### src/rtl/gate_sweep_ctrl.sv
// Exhaustive truth-table sweep of a small gate: drive every input vector, hold SETTLE+1 cycles, sample Y, compare.
// Optional SWEEP_GRAY_EN: drive vectors in Gray-code order (single-bit toggles), results still indexed by binary value.
module gate_sweep_ctrl #(
  parameter int N_IN   = 2,
  parameter int SETTLE = 1
) (
  input  logic                      clk,
  input  logic                      rst_n,
  input  logic                      start,
  input  logic [(1 << N_IN) - 1:0]  expected,
  output logic [N_IN - 1:0]         dut_in,
  input  logic                      dut_out,
  output logic                      busy,
  output logic                      done,
  output logic                      pass,
  output logic [(1 << N_IN) - 1:0]  captured,
  output logic [N_IN:0]             mismatch_cnt
);

  localparam int TT_W = 1 << N_IN;
  localparam logic [3:0] SETTLE_V = 4'(SETTLE);
  localparam logic [N_IN:0] IDX_LAST = (N_IN + 1)'(TT_W - 1);

  typedef enum logic [1:0] {IDLE, HOLD, CHECK, REPORT} state_t;

  state_t            state_q, state_d;
  logic [N_IN:0]     idx_q, idx_d;
  logic [3:0]        scnt_q, scnt_d;
  logic [TT_W-1:0]   exp_q, exp_d;
  logic [TT_W-1:0]   cap_q, cap_d;
  logic              pass_q, pass_d;
  logic [N_IN:0]     mm_q, mm_d;
  logic [N_IN-1:0]   dut_in_q, dut_in_d;

  logic [N_IN-1:0]   nxt_bin;
  logic [N_IN-1:0]   nxt_vec;
  logic [TT_W-1:0]   diff;
  logic [N_IN:0]     pcnt;

  always_comb begin
    nxt_bin = idx_q[N_IN-1:0] + N_IN'(1);
`ifdef SWEEP_GRAY_EN
    nxt_vec = nxt_bin ^ (nxt_bin >> 1);
`else
    nxt_vec = nxt_bin;
`endif
  end

  always_comb begin
    diff = cap_q ^ exp_q;
    pcnt = '0;
    for (int i = 0; i < TT_W; i++) begin
      pcnt = pcnt + (N_IN + 1)'(diff[i]);
    end
  end

  always_comb begin
    state_d  = state_q;
    idx_d    = idx_q;
    scnt_d   = scnt_q;
    exp_d    = exp_q;
    cap_d    = cap_q;
    pass_d   = pass_q;
    mm_d     = mm_q;
    dut_in_d = dut_in_q;
    case (state_q)
      IDLE: begin
        if (start) begin
          exp_d    = expected;
          idx_d    = '0;
          dut_in_d = '0;
          scnt_d   = SETTLE_V;
          cap_d    = '0;
          pass_d   = 1'b0;
          mm_d     = '0;
          state_d  = HOLD;
        end
      end
      HOLD: begin
        if (scnt_q != 4'd0) begin
          scnt_d = scnt_q - 4'd1;
        end else begin
          // The driven vector is the binary index of its table entry in either order.
          cap_d[dut_in_q] = dut_out;
          if (idx_q == IDX_LAST) begin
            state_d = CHECK;
          end else begin
            idx_d    = idx_q + (N_IN + 1)'(1);
            dut_in_d = nxt_vec;
            scnt_d   = SETTLE_V;
          end
        end
      end
      CHECK: begin
        mm_d    = pcnt;
        pass_d  = (pcnt == '0);
        state_d = REPORT;
      end
      REPORT: begin
        state_d = IDLE;
      end
      default: state_d = IDLE;
    endcase
  end

  always_ff @(posedge clk or negedge rst_n) begin
    if (!rst_n) begin
      state_q  <= IDLE;
      idx_q    <= '0;
      scnt_q   <= '0;
      exp_q    <= '0;
      cap_q    <= '0;
      pass_q   <= 1'b0;
      mm_q     <= '0;
      dut_in_q <= '0;
    end else begin
      state_q  <= state_d;
      idx_q    <= idx_d;
      scnt_q   <= scnt_d;
      exp_q    <= exp_d;
      cap_q    <= cap_d;
      pass_q   <= pass_d;
      mm_q     <= mm_d;
      dut_in_q <= dut_in_d;
    end
  end

  assign dut_in       = dut_in_q;
  assign busy         = (state_q != IDLE);
  assign done         = (state_q == REPORT);
  assign pass         = pass_q;
  assign captured     = cap_q;
  assign mismatch_cnt = mm_q;

endmodule

### config.mk
export PLATFORM = ihp-sg13g2
export DESIGN_NAME = gate_sweep_ctrl
export DESIGN_NICKNAME = d
export VERILOG_FILES = /design/src/rtl/gate_sweep_ctrl.sv
export SDC_FILE = /design/constraint.sdc
export NUM_CORES = 1
export LEC_CHECK = 0
export ABC_AREA = 0
export ABC_CLOCK_PERIOD_IN_PS = 2200
export BUFFER_PORTS_ARGS = -buffer_cell sg13g2_buf_4
export CAP_MARGIN = 20
export CELL_PAD_IN_SITES_DETAIL_PLACEMENT = 0
export CELL_PAD_IN_SITES_GLOBAL_PLACEMENT = 1
export CORE_MARGIN = 17
export CORE_UTILIZATION = 40
export DETAILED_ROUTE_END_ITERATION = 10
export PLACE_DENSITY_LB_ADDON = 0.1
export SLEW_MARGIN = 20
export SYNTH_ARGS = -nofsm -noshare
export SYNTH_HDL_FRONTEND = slang
export SYNTH_SLANG_ARGS = --single-unit
### constraint.sdc
create_clock -name clk -period 2.2 [get_ports clk]
set_input_delay 0.55 -clock clk [delete_from_list [all_inputs] [get_ports clk]]
set_output_delay 0.55 -clock clk [all_outputs]
set_load 0.02 [all_outputs]
; ---- Word level (Yosys, flattened, before mapping)
; Index checks and enable logic that the tools add are counted.
[op_classes]
multipliers = 0
n_reduce_logical = 13
n_eq_ne = 9
n_shift = 0
n_addsub = 6
order_cmp = 2
n_bitwise = 1
div = 0
n_mux = 25
[op_table]
columns = operator, count
row1 = 4-bit two-way mux, 5
row2 = 4-bit case mux with 2 select lines, 2
row3 = 2-bit two-way mux, 6
row4 = 3-bit case mux with 2 select lines, 2
row5 = 3-bit two-way mux, 3
row6 = 3-bit AND reduction, 3
row7 = 2-bit != test (second input constant), 4
row8 = 2-bit case mux with 4 select lines, 1
row9 = 2-bit nonzero test, 3
row10 = 4-bit bitwise mux, 1
row11 = 2-bit == test (second input constant), 2
row12 = 2-bit case mux with 2 select lines, 1
row13 = 2-bit AND reduction, 2
row14 = 4-bit AND reduction, 1
row15 = 4-bit nonzero test, 1
row16 = 4-bit by 1-bit subtractor with 4-bit output (second input constant), 1
row17 = 4-bit XOR, 1
row18 = 2-bit by 1-bit adder with 3-bit output, 1
row19 = 3-bit by 1-bit adder with 3-bit output, 1
row20 = 3-bit by 1-bit adder with 3-bit output (second input constant), 1
row21 = 3-bit by 2-bit == test with 1-bit output (second input constant), 1
row22 = 3-bit logical NOT, 1
row23 = 2-bit by 3-bit < comparator with 1-bit output (second input constant), 1
row24 = 3-bit != test (second input constant), 1
row25 = 9 further kinds, 10
[totals]
ramBits = 0
output_inout_bits = 12
input_bits = 8
mem_count = 0
romBits = 0
latch_bits = 0
regBits = 23

; ---- Logic depth before layout (Yosys ltp)
; Gate-level depths: netlist (run 1).
[depth]
ltp_word = 7
ltp_mapped = 5
ltp_nobuf = 4

; ---- Least setup slack after synthesis (run 1)
; OpenSTA, ideal clock, no wires.
[synth_path]
kind = input-to-reg
start = input port start
end = register cap_q[2], in the netlist captured[2]
arrival_time_ps = 856
slack_ps = 1222
setup_ps = 122
stages = 3
cell_sequence = nand2_2 > and2_1 > mux2_1
[synth_between]
elab_chain_len = 2
[synth_lines]
columns = item, line
row1 = "start, declared", 9  ; input logic start,
row2 = 2-bit != test (no line), --
row3 = 3-bit AND reduction (no line), --
row4 = "end signal, assigned", 121  ; cap_q <= cap_d;
row5 = "end, declared", 30  ; logic [TT_W-1:0] cap_q, cap_d;
; No other way between the ends.
; A chain may end at the register's enable or synchronous reset.

; ---- Worst setup path in the final report (run 1)
[layout_path]
start = register state_q[1]
end = output port busy
[layout_between]
elab_chain_len = 1
[layout_lines]
columns = item, line
row1 = "start, declared", 26  ; state_t state_q, state_d;
row2 = "start signal, assigned", 117  ; state_q <= state_d;
row3 = 2-bit nonzero test, 129  ; assign busy = (state_q != IDLE);
row4 = "end, declared", 13  ; output logic busy,
; No other way between the ends.

==> out/qor.csv, run 1 <==
stage,metric,value,unit
routing,via_per_inst,5.83,
finish,fillerInstances,264,
logic_synthesis,avgSynthCellArea,17.8,um2
sta,rsz0062_at_grt,false,
worst_setup_path,critPathMaxFanout,6,
sta,timing.slew.headroom,88.2,%
run,maxCapViolations,0,
routing,drc_errors,0,
routing,drt_iter0_markers,29,
place,post-dp-hpwl,2450,um
logic_synthesis,synth_cell_type_count,25,
power_and_ir_drop,p_per_area,656,nW/um2
finish,finalNetCount,140,
routing,metal4_wirelength,13,um
status,status,completed,
sta,setup_viol,0,
global_route,grt_overflow,0,
floorplanning,io_pins,20,
sta,fmax,776,MHz
worst_setup_path,critPathLaunchType,flip-flop,
routing,wl_metal2,1690,um
sta,drv_fanout,0,
power_and_ir_drop,clockPowerShare,9.1,%
floorplanning,dieWidth,103,um
floorplanning,rows,17,
finish,antennaDiodeCount,0,
logic_synthesis,ys_warn_count,1,
place,post-place-ws,0.988,ns
worst_setup_path,crit_path_max_incr_delay,0.23,ns
global_route,antenna_found_initial,0,
power_and_ir_drop,p_leak,146,nW
clock_network,cts-htree-levels,2,
routing,drtAntennaViolNets,0,
sta,slew_viol_final,0,
clock_network,clockRootBuffer,buf_2,
power_and_ir_drop,total_power,1.46,mW
global_route,grt.total_usage,4.52,%
power_and_ir_drop,ir_drop,14.0,mV
logic_synthesis,postSynthRegisterBits,21,
floorplanning,start_util,43.1,%
global_route,grt_pass1_vias,835,
finish,drive_above_1_share,21.8,%
power_and_ir_drop,switching_share,31.5,%
finish,final_cell_mix,"dfrbpq_1, buf_4, o21ai_1, nand2_1, inv_1",
logic_synthesis,seq_area_frac_synth,54.5,%
power_and_ir_drop,pwr-share-seq,53.2,%
sta,setup_ws,0.911,ns
worst_setup_path,worst-path-buf-inv,2,
logic_synthesis,syn_inst,106,
clock_network,clock-sinks,21,
routing,dr_wl_metal3,1430,um
sta,holdWs,0.293,ns
place,io_buffers,19,
sta,post-route-period-util,58.6,%
sta,tightest_slew,0.295,ns
routing,vias,775,
finish,final_util,50.7,%
worst_setup_path,worstSetupPathType,flip-flop to output pin,
logic_synthesis,synth_nets,114,
finish,layout_commonest_cell,dfrbpq_1,
floorplanning,die_h,103,um
global_route,grt_pass1_wl,5180,um
clock_network,cts_resized,0,
global_route,grt_max_degree,9,
power_and_ir_drop,pwr-share-comb,37.7,%
worst_setup_path,end_kind,output pin,
clock_network,postCtsHoldBufs,0,
sta,hold_viol_final,0,
floorplanning,dieArea,10600,um2
worst_setup_path,critPathTopFamily,flip-flops,
logic_synthesis,syn_area,1890,um2
worst_setup_path,crit_slowest_cell,dfrbpq_1,
floorplanning,core_area,4380,um2
worst_setup_path,required,1.65,ns
power_and_ir_drop,p_switching,459,uW
place,gp_congestion,0.490,
floorplanning,well_tap_count,0,
routing,finalWirelength,3140,um
sta,skew,0.00955,ns
hold_path,min_path_type,flip-flop to flip-flop,
clock_network,clk_pin_slew,0.06,ns
worst_setup_path,crit_path_cell_trace,nor2_2 -> inv_1 -> buf_4,
sta,tns,0,ns
clock_network,tritoncts,built,
clock_network,clockBufferDepth,2,
routing,routedWlPerCell,23.6,um
worst_setup_path,crit_arrival,0.74,ns
sta,period_needed,1.29,ns
finish,syn_to_final_growth,17.5,%
clock_network,clk_latency,0.20,ns
clock_network,postCtsSetupRepairBufs,0,
routing,dr.pass1.iters,3,
clock_network,cts_buffers,5,
power_and_ir_drop,p_int,997,uW
-- worst reg2reg max path, stage by stage (launching register included) --
cell and delay, ns:
dfrbpq_1 0.23, or4_1 0.32, nor3_2 0.15, nand2_2 0.09, mux2_1 0.14
-- metrics by stage --
step,cells,area (um2)
2_1_floorplan,106,1890
3_3_place_gp,125,2160
3_5_place_dp,125,2160
4_1_cts,133,2220
5_1_grt,133,2220
6_report,133,2220
-- metal layers --
metal   vias up  GRT usage [%]  part of all wire (%)
Metal2      340           11.2                    54
Metal4        0              0                  0.41
Metal5        -              0                     0
Metal1      431              -                     -
Metal3        4           7.37                    46
-- state kept, by name, indices dropped and copies added (netlist names) --
signal	cells
exp_q	4
scnt_q	4
idx_q	3
pass	1
state_q	2
mismatch_cnt	3
captured	4
-- power groups by stage --
stage / Sequential [mW] / Clock (mW) / Combinational [mW]
finish: 0.774 / 0.133 / 0.549
floorplan: 0.786 / 0 / 0.382
global route: 0.790 / 0.155 / 0.607
CTS: 0.777 / 0.138 / 0.556
detailed placement: 0.787 / 0 / 0.554
global placement: 0.782 / 0 / 0.545
-- logic make-up after synthesis --
family                    synth area share (%)
AOI/OAI and AO/OA                         10.8
xor gates and xnor gates                  5.38
buffers and inverters                     3.27
DFF                                       54.5
muxes                                     5.76
and+or+nand+nor                           20.4
-- cell usage after synthesis --
master,count,area share [%]
dfrbpq_1,21,54
o21ai_1,14,6.7
nand2_1,13,5.0
xnor2_1,7,5.4
inv_1,6,1.7
mux2_1,6,5.8
and2_1,5,2.4
nor2_1,5,1.9
a21oi_1,3,1.4
nand3_1,3,1.4
a22oi_1,2,1.1
buf_1,2,0.77
nand2_2,2,1.2
nand2b_1,2,0.96
nor2_2,2,1.2
nor3_1,2,0.96
nor4_1,2,1.2
or4_1,2,1.5
a21o_1,1,0.67
a221oi_1,1,0.77
and3_1,1,0.67
buf_4,1,0.77
nand3b_1,1,0.67
nor2b_1,1,0.48
nor3_2,1,0.86
-- final cells by class --
type	count	area, um2	area share (%)
clock buffers	5	45.4	2.04
clock inverters	3	16.3	0.736
inverters	6	32.7	1.47
multi-input cells	76	798	36.0
flip-flops and latches	21	1030	46.4
repair buffers	22	298	13.4
-- path summary, 6_finish.rpt --
check	cells after the start	end	start	slack [ns]
worst max register to register	4	captured[3]	scnt_q[0]	1.16
worst min register to register	2	mismatch_cnt[0]	mismatch_cnt[0]	0.29
worst min-delay path	2	mismatch_cnt[0]	mismatch_cnt[0]	0.29
max in group asynchronous	2	scnt_q[0]	rst_n	1.35
worst max-delay path	3	busy	state_q[1]	0.91
min in group asynchronous	1	captured[2]	rst_n	0.55
(Power assumes the default switching activity.)
==> run 2: changes to the inputs <==
--- a/config.mk
+++ b/config.mk
@@ -5,8 +5,8 @@
 export SDC_FILE = /design/constraint.sdc
 export NUM_CORES = 1
 export LEC_CHECK = 0
-export ABC_AREA = 0
-export ABC_CLOCK_PERIOD_IN_PS = 2200
+export ABC_AREA = 1
+export ABC_CLOCK_PERIOD_IN_PS = 1350
 export BUFFER_PORTS_ARGS = -buffer_cell sg13g2_buf_4
 export CAP_MARGIN = 20
 export CELL_PAD_IN_SITES_DETAIL_PLACEMENT = 0
==> constraint.sdc (replaced) <==
create_clock -name clk -period 1.35 [get_ports clk]
set_input_delay 0.3375 -clock clk [delete_from_list [all_inputs] [get_ports clk]]
set_output_delay 0.3375 -clock clk [all_outputs]
set_load 0.02 [all_outputs]
==> run 2 against run 1 <==
  * Global-route usage is 0.083 points higher
  * Combinational power is 81% higher
  * Worst setup slack worse by 0.61 ns
  * Critical path type is now flip-flop to flip-flop
==> out/qor.csv, run 2 <==
stage,metric,value,unit,change
routing,via_per_inst,5.48,,was 5.83
routing,dr.pass1.iters,4,,was 3
routing,routedWlPerCell,20.5,um,was 23.6 um
hold_path,min_path_type,flip-flop to flip-flop,,unchanged
place,io_buffers,19,,unchanged
power_and_ir_drop,ir_drop,6.42,mV,was 14.0 mV
place,post-dp-hpwl,2590,um,was 2450 um
logic_synthesis,ys_warn_count,1,,unchanged
clock_network,tritoncts,built,,unchanged
logic_synthesis,seq_area_frac_synth,52.7,%,was 54.5%
floorplanning,well_tap_count,0,,unchanged
worst_setup_path,critPathLaunchType,flip-flop,,unchanged
floorplanning,core_area,4440,um2,was 4380 um2
sta,setup_viol,0,,unchanged
worst_setup_path,crit_path_cell_trace,inv_2 -> nand2_1 -> nor2b_2 -> nand2b_2 -> o21ai_1 -> nor2_1 -> a21oi_1,,was nor2_2 -> inv_1 -> buf_4
routing,drtAntennaViolNets,0,,unchanged
power_and_ir_drop,p_leak,144,nW,was 146 nW
clock_network,clockRootBuffer,buf_2,,unchanged
clock_network,postCtsHoldBufs,0,,unchanged
worst_setup_path,critPathMaxFanout,6,,unchanged
global_route,antenna_found_initial,0,,unchanged
finish,drive_above_1_share,21.7,%,was 21.8%
sta,hold_viol_final,0,,unchanged
sta,tns,0,ns,unchanged
logic_synthesis,synth_nets,135,,was 114
worst_setup_path,worstSetupPathType,flip-flop to flip-flop,,was flip-flop to output pin
status,status,completed,,unchanged
worst_setup_path,crit_path_max_incr_delay,0.23,ns,about the same
sta,skew,0.00375,ns,was 0.00955 ns
routing,drc_errors,0,,unchanged
floorplanning,io_pins,20,,unchanged
sta,period_needed,1.05,ns,
clock_network,postCtsSetupRepairBufs,0,,unchanged
power_and_ir_drop,total_power,2.51,mW,was 1.46 mW
floorplanning,start_util,44.0,%,was 43.1%
logic_synthesis,yosysTopAreaCell,dfrbpq_1,,unchanged
logic_synthesis,synth_commonest_cells,"nand2_1, dfrbpq_1, o21ai_1",,"was dfrbpq_1, o21ai_1, nand2_1"
floorplanning,dieWidth,104,um,was 103 um
sta,tightest_slew,0.268,ns,was 0.295 ns
logic_synthesis,syn_inst,127,,was 106
routing,finalWirelength,3220,um,was 3140 um
sta,rsz0062_at_grt,false,,unchanged
clock_network,cts-htree-levels,2,,unchanged
sta,fmax,950,MHz,
logic_synthesis,synth_ff_type,dfrbpq_1,,unchanged
floorplanning,dieArea,10800,um2,was 10600 um2
floorplanning,rows,17,,unchanged
logic_synthesis,netlist.area_leader.share,52.7,%,was 54.5%
worst_setup_path,required,1.43,ns,was 1.65 ns
finish,antennaDiodeCount,0,,unchanged
logic_synthesis,postSynthRegisterBits,21,,unchanged
sta,slew_viol_final,0,,unchanged
worst_setup_path,crit_slowest_cell,dfrbpq_1,,unchanged
place,gp_congestion,0.488,,was 0.490
worst_setup_path,crit_arrival,1.13,ns,was 0.74 ns
global_route,grt_pass1_vias,898,,was 835
logic_synthesis,yosysMostFrequentCell,nand2_1,,was dfrbpq_1
finish,finalNetCount,164,,was 140
clock_network,cts_buffers,5,,unchanged
global_route,grt_overflow,0,,unchanged
clock_network,cts_resized,0,,unchanged
sta,timing.slew.headroom,89.3,%,was 88.2%
routing,drt_iter0_markers,44,,was 29
routing,vias,861,,was 775
sta,drv_fanout,0,,unchanged
worst_setup_path,ff2ff_setup_slack,0.30,ns,was 1.16 ns
global_route,grt.total_usage,4.61,%,was 4.52%
finish,final_cell_mix,"nand2_1, dfrbpq_1, inv_1, buf_4, o21ai_1",,"was dfrbpq_1, buf_4, o21ai_1, nand2_1, inv_1"
worst_setup_path,end_kind,flip-flop,,was output pin
global_route,grt_pass1_wl,5390,um,was 5180 um
logic_synthesis,avgSynthCellArea,15.4,um2,was 17.8 um2
clock_network,clock-sinks,21,,unchanged
finish,layout_commonest_cell,nand2_1,,was dfrbpq_1
logic_synthesis,synth_cell_type_count,21,,was 25
finish,syn_to_final_growth,18.4,%,was 17.5%
logic_synthesis,syn_area,1950,um2,was 1890 um2
clock_network,clockBufferDepth,2,,unchanged
logic_synthesis,synthTopCellsByArea,"dfrbpq_1, nand2_1, o21ai_1",,"was dfrbpq_1, o21ai_1, mux2_1"
sta,post-route-period-util,78.0,%,
power_and_ir_drop,p_per_area,1090,nW/um2,was 656 nW/um2
floorplanning,die_h,104,um,was 103 um
global_route,grt_max_degree,9,,unchanged
run,maxCapViolations,0,,unchanged
clock_network,clk_pin_slew,0.07,ns,was 0.06 ns
clock_network,clk_latency,0.19,ns,was 0.20 ns
==> run 2: cell types whose count changed after synthesis, sizes merged, moves of 3 or more <==
cell | before | now
o21ai | 14 | 18
nor3 | 3 | 0
inv | 6 | 20
and2 | 5 | 1
nor2 | 7 | 13
xnor2 | 7 | 4
nand2 | 15 | 27
==> run 2: per-layer routing <==
metal / vias to the layer above / wire length (um) / global-route usage (%) / part of all wire [%]
Metal5: - / 0 / 0 / 0
Metal4: 0 / 44 / 0 / 1.4
Metal3: 9 / 1540 / 7.74 / 48
Metal2: 376 / 1630 / 11.1 / 51
Metal1: 476 / - / - / -
==> run 2: stage by stage <==
| stage | std cells | hold WS, ns | instance area [um2] | setup WS, ns | util (%) |
|---|---|---|---|---|---|
| floorplan | 127 | 0.261 | 1950 | 0.392 | - |
| global placement | 149 | 0.270 | 2250 | 0.255 | 50.7 |
| detailed placement | 149 | 0.274 | 2250 | 0.209 | 50.7 |
| CTS | 157 | 0.293 | 2310 | 0.297 | 52.0 |
| global route | 157 | 0.299 | 2310 | 0.193 | 52.0 |
| finish | 157 | 0.290 | 2310 | 0.297 | 52.0 |
==> run 2: layout make-up <==
class / instances / area (um2)
clock buffer: 5 / 45.4
clock inverter: 3 / 16.3
fill: 265 / 2130
inverter: 20 / 120
multi-input combinational: 84 / 789
sequential: 21 / 1030
timing repair buffer: 24 / 312
==> run 2: logic make-up after synthesis <==
logic type | share of synthesized area, %
AND/OR/NAND/NOR | 21.4
AO/OA/AOI/OAI | 10.9
buffers and inverters | 6.88
flip-flops | 52.7
XOR/XNOR | 4.46
multiplexers | 3.72
==> run 2: worst paths after layout <==
kind,startpoint,cells past startpoint,endpoint
min reg2reg,idx_q[2],1,idx_q[2]
min in group asynchronous,rst_n,1,exp_q[0]
min,idx_q[2],1,idx_q[2]
max in group asynchronous,rst_n,2,scnt_q[2]
max,state_q[1],7,idx_q[1]
max reg2reg,state_q[1],7,idx_q[1]
==> run 2: power by group <==
part / internal (mW) / switching, mW
sequential: 1.17 / 0.133
clock: 0.0808 / 0.137
combinational: 0.429 / 0.565
total: 1.67 / 0.835
==> run 2: worst max-delay path, delay by kind of cell (launching register included) <==
family                 cells  cell delay, ns
DFF                        1            0.23
and+or+nand+nor            4            0.53
AOI/OAI and AO/OA          2            0.15
buffers and inverters      1            0.04
==> run 3: changes to the inputs <==
--- a/config.mk
+++ b/config.mk
@@ -6,7 +6,7 @@
 export NUM_CORES = 1
 export LEC_CHECK = 0
 export ABC_AREA = 1
-export ABC_CLOCK_PERIOD_IN_PS = 1350
+export ABC_CLOCK_PERIOD_IN_PS = 1040
 export BUFFER_PORTS_ARGS = -buffer_cell sg13g2_buf_4
 export CAP_MARGIN = 20
 export CELL_PAD_IN_SITES_DETAIL_PLACEMENT = 0
==> constraint.sdc (replaced) <==
create_clock -name clk -period 1.04 [get_ports clk]
set_input_delay 0.26 -clock clk [delete_from_list [all_inputs] [get_ports clk]]
set_output_delay 0.26 -clock clk [all_outputs]
set_load 0.02 [all_outputs]
==> run 3 against run 2 <==
  * Global-route usage is 0.11 points higher
  * Fmax is 9.7% higher
  * Register-to-register slack worse by 0.22 ns
  * Hold slack worse by 0.042 ns
  * Critical endpoint is now scnt_q[0]
  * Largest power group unchanged
  * Highest routed layer unchanged
==> out/qor.csv, run 3 (same netlist as run 2, synthesis figures left out) <==
stage,metric,value,unit,change
status,status,completed,,unchanged
routing,dr_wl_metal3,1610,um,was 1540 um
sta,drv_fanout,0,,unchanged
power_and_ir_drop,p_leak,139,nW,was 144 nW
floorplanning,well_tap_count,0,,unchanged
global_route,grt_overflow,0,,unchanged
finish,layout_commonest_cell,nand2_1,,unchanged
finish,antennaDiodeCount,0,,unchanged
global_route,grt.total_usage,4.71,%,was 4.61%
clock_network,clockBufferDepth,2,,unchanged
worst_setup_path,crit_arrival,1.04,ns,was 1.13 ns
sta,timing.slew.headroom,90.1,%,was 89.3%
finish,drive_above_1_share,26.1,%,was 21.7%
place,io_buffers,19,,unchanged
finish,finalNetCount,172,,was 164
sta,hold_viol_final,0,,unchanged
worst_setup_path,crit_path_cell_trace,inv_4 -> nor2_2 -> buf_2 -> nand2_1 -> o21ai_1 -> nor2_1 -> inv_2 -> nor2_1 -> a21oi_1,,was inv_2 -> nand2_1 -> nor2b_2 -> nand2b_2 -> o21ai_1 -> nor2_1 -> a21oi_1
routing,finalWirelength,3410,um,was 3220 um
clock_network,clock-sinks,21,,unchanged
finish,fillerInstances,268,,was 265
clock_network,clockRootBuffer,buf_2,,unchanged
global_route,grt_max_degree,9,,unchanged
sta,setup_viol,0,,unchanged
finish,final_cell_mix,"nand2_1, buf_4, inv_1, o21ai_1, dfrbpq_1",,"was nand2_1, dfrbpq_1, inv_1, buf_4, o21ai_1"
sta,slew_viol_final,0,,unchanged
routing,dr.pass1.iters,4,,unchanged
sta,post-route-period-util,92.3,%,was 78.0%
worst_setup_path,worstSetupPathType,flip-flop to flip-flop,,unchanged
hold_path,min_path_type,primary input to flip-flop,,was flip-flop to flip-flop
worst_setup_path,cp_common_cell,nor2_1,,
routing,via_per_inst,5.45,,was 5.48
place,post-dp-hpwl,2560,um,was 2590 um
routing,drc_errors,0,,unchanged
sta,holdWs,0.248,ns,was 0.290 ns
place,gp_congestion,0.489,,was 0.488
global_route,antenna_found_initial,0,,unchanged
clock_network,cts-htree-levels,2,,unchanged
routing,routedWlPerCell,20.7,um,was 20.5 um
clock_network,clk_latency,0.19,ns,about the same
power_and_ir_drop,ir_drop,11.6,mV,was 6.42 mV
clock_network,tritoncts,built,,unchanged
clock_network,cts_buffers,5,,unchanged
finish,fin_area,2390,um2,was 2310 um2
worst_setup_path,required,1.12,ns,was 1.43 ns
worst_setup_path,crit_path_max_incr_delay,0.23,ns,about the same
routing,wl_metal2,1700,um,was 1630 um
finish,syn_to_final_growth,22.5,%,was 18.4%
floorplanning,start_util,44.0,%,unchanged
routing,vias,900,,was 861
floorplanning,core_area,4440,um2,unchanged
routing,drtAntennaViolNets,0,,unchanged
floorplanning,dieWidth,104,um,unchanged
sta,fmax,1040,MHz,was 950 MHz
run,maxCapViolations,0,,unchanged
floorplanning,die_h,104,um,unchanged
power_and_ir_drop,p_per_area,1410,nW/um2,was 1090 nW/um2
sta,period_needed,0.960,ns,was 1.05 ns
global_route,grt_pass1_vias,903,,was 898
worst_setup_path,critPathLaunchType,flip-flop,,unchanged
place,placed_area,2260,um2,was 2250 um2
sta,rsz0062_at_grt,true,,was false
routing,metal4_wirelength,99,um,was 44 um
worst_setup_path,critPathMaxFanout,4,,was 6
floorplanning,io_pins,20,,unchanged
global_route,grt_pass1_wl,5380,um,was 5390 um
floorplanning,rows,17,,unchanged
worst_setup_path,end_kind,flip-flop,,unchanged
worst_setup_path,crit_slowest_cell,dfrbpq_2,,was dfrbpq_1
routing,drt_iter0_markers,46,,was 44
clock_network,clk_pin_slew,0.07,ns,about the same
sta,skew,0.00498,ns,was 0.00375 ns
sta,tightest_slew,0.249,ns,was 0.268 ns
floorplanning,dieArea,10800,um2,unchanged
run 3: changes by cell type in the layout (fill, tap and decap cells not counted), sizes merged:
cell	change
buf	+8
run 3: worst paths after layout:
check / startpoint / endpoint / slack (ns) / cells after the start
min in group asynchronous: rst_n / captured[1] / 0.26 / 1
max: state_q[0] / scnt_q[0] / 0.08 / 9
max reg2reg: state_q[0] / scnt_q[0] / 0.08 / 9
min reg2reg: pass / pass / 0.30 / 2
max in group asynchronous: rst_n / exp_q[3] / 0.56 / 2
min: expected[1] / exp_q[1] / 0.25 / 2
run 3: what timing repair did:
| item | CTS | global route |
|---|---|---|
| hold buffers | 0 | 0 |
| pin swaps | 1 | 3 |
| setup buffers | 2 | 5 |
| resized for setup | 0 | 6 |
| endpoints found under the setup margin | 5 | 12 |
run 3: critical path: cells and delay by family (launching register included):
family / cells / cell delay [ns]
compound gates: 2 / 0.13
simple gates: 4 / 0.28
flops: 1 / 0.23
buf+inv: 3 / 0.20
run 3: final cells by class:
type | count | area [um2] | share of cell area [%]
Clock buffer | 5 | 45.4 | 1.90
Sequential cell | 21 | 1040 | 43.4
Timing Repair Buffer | 32 | 381 | 15.9
Inverter | 20 | 122 | 5.08
Clock inverter | 3 | 16.3 | 0.683
Multi-Input combinational cell | 84 | 789 | 33.0
run 3: stage by stage:
| stage | TNS, ns | setup slack (ns) | total power [mW] | utilization [%] | instances |
|---|---|---|---|---|---|
| finish | 0 | 0.0803 | 3.36 | 53.8 | 165 |
| global route | -0.0435 | -0.0240 | 3.60 | 53.8 | 165 |
| CTS | 0 | 0.0362 | 3.32 | 52.7 | 160 |
| detailed placement | 0 | 0.0115 | 3.00 | 50.9 | 150 |
| global placement | 0 | 0.0544 | 2.99 | 50.9 | 150 |
| floorplan | 0 | 0.0825 | 2.58 | - | 127 |
run 3: power breakdown:
part / internal (mW) / switching [mW] / total, mW
sequential: 1.53 / 0.161 / 1.69
clock: 0.105 / 0.186 / 0.291
combinational: 0.617 / 0.769 / 1.39
run 3: layer usage:
| layer | global-route usage, % | up-vias | share of wire [%] |
|---|---|---|---|
| Metal2 | 11.5 | 397 | 50 |
| Metal4 | 0 | 0 | 2.9 |
| Metal3 | 7.84 | 13 | 47 |
| Metal5 | 0 | - | 0 |
| Metal1 | - | 490 | - |
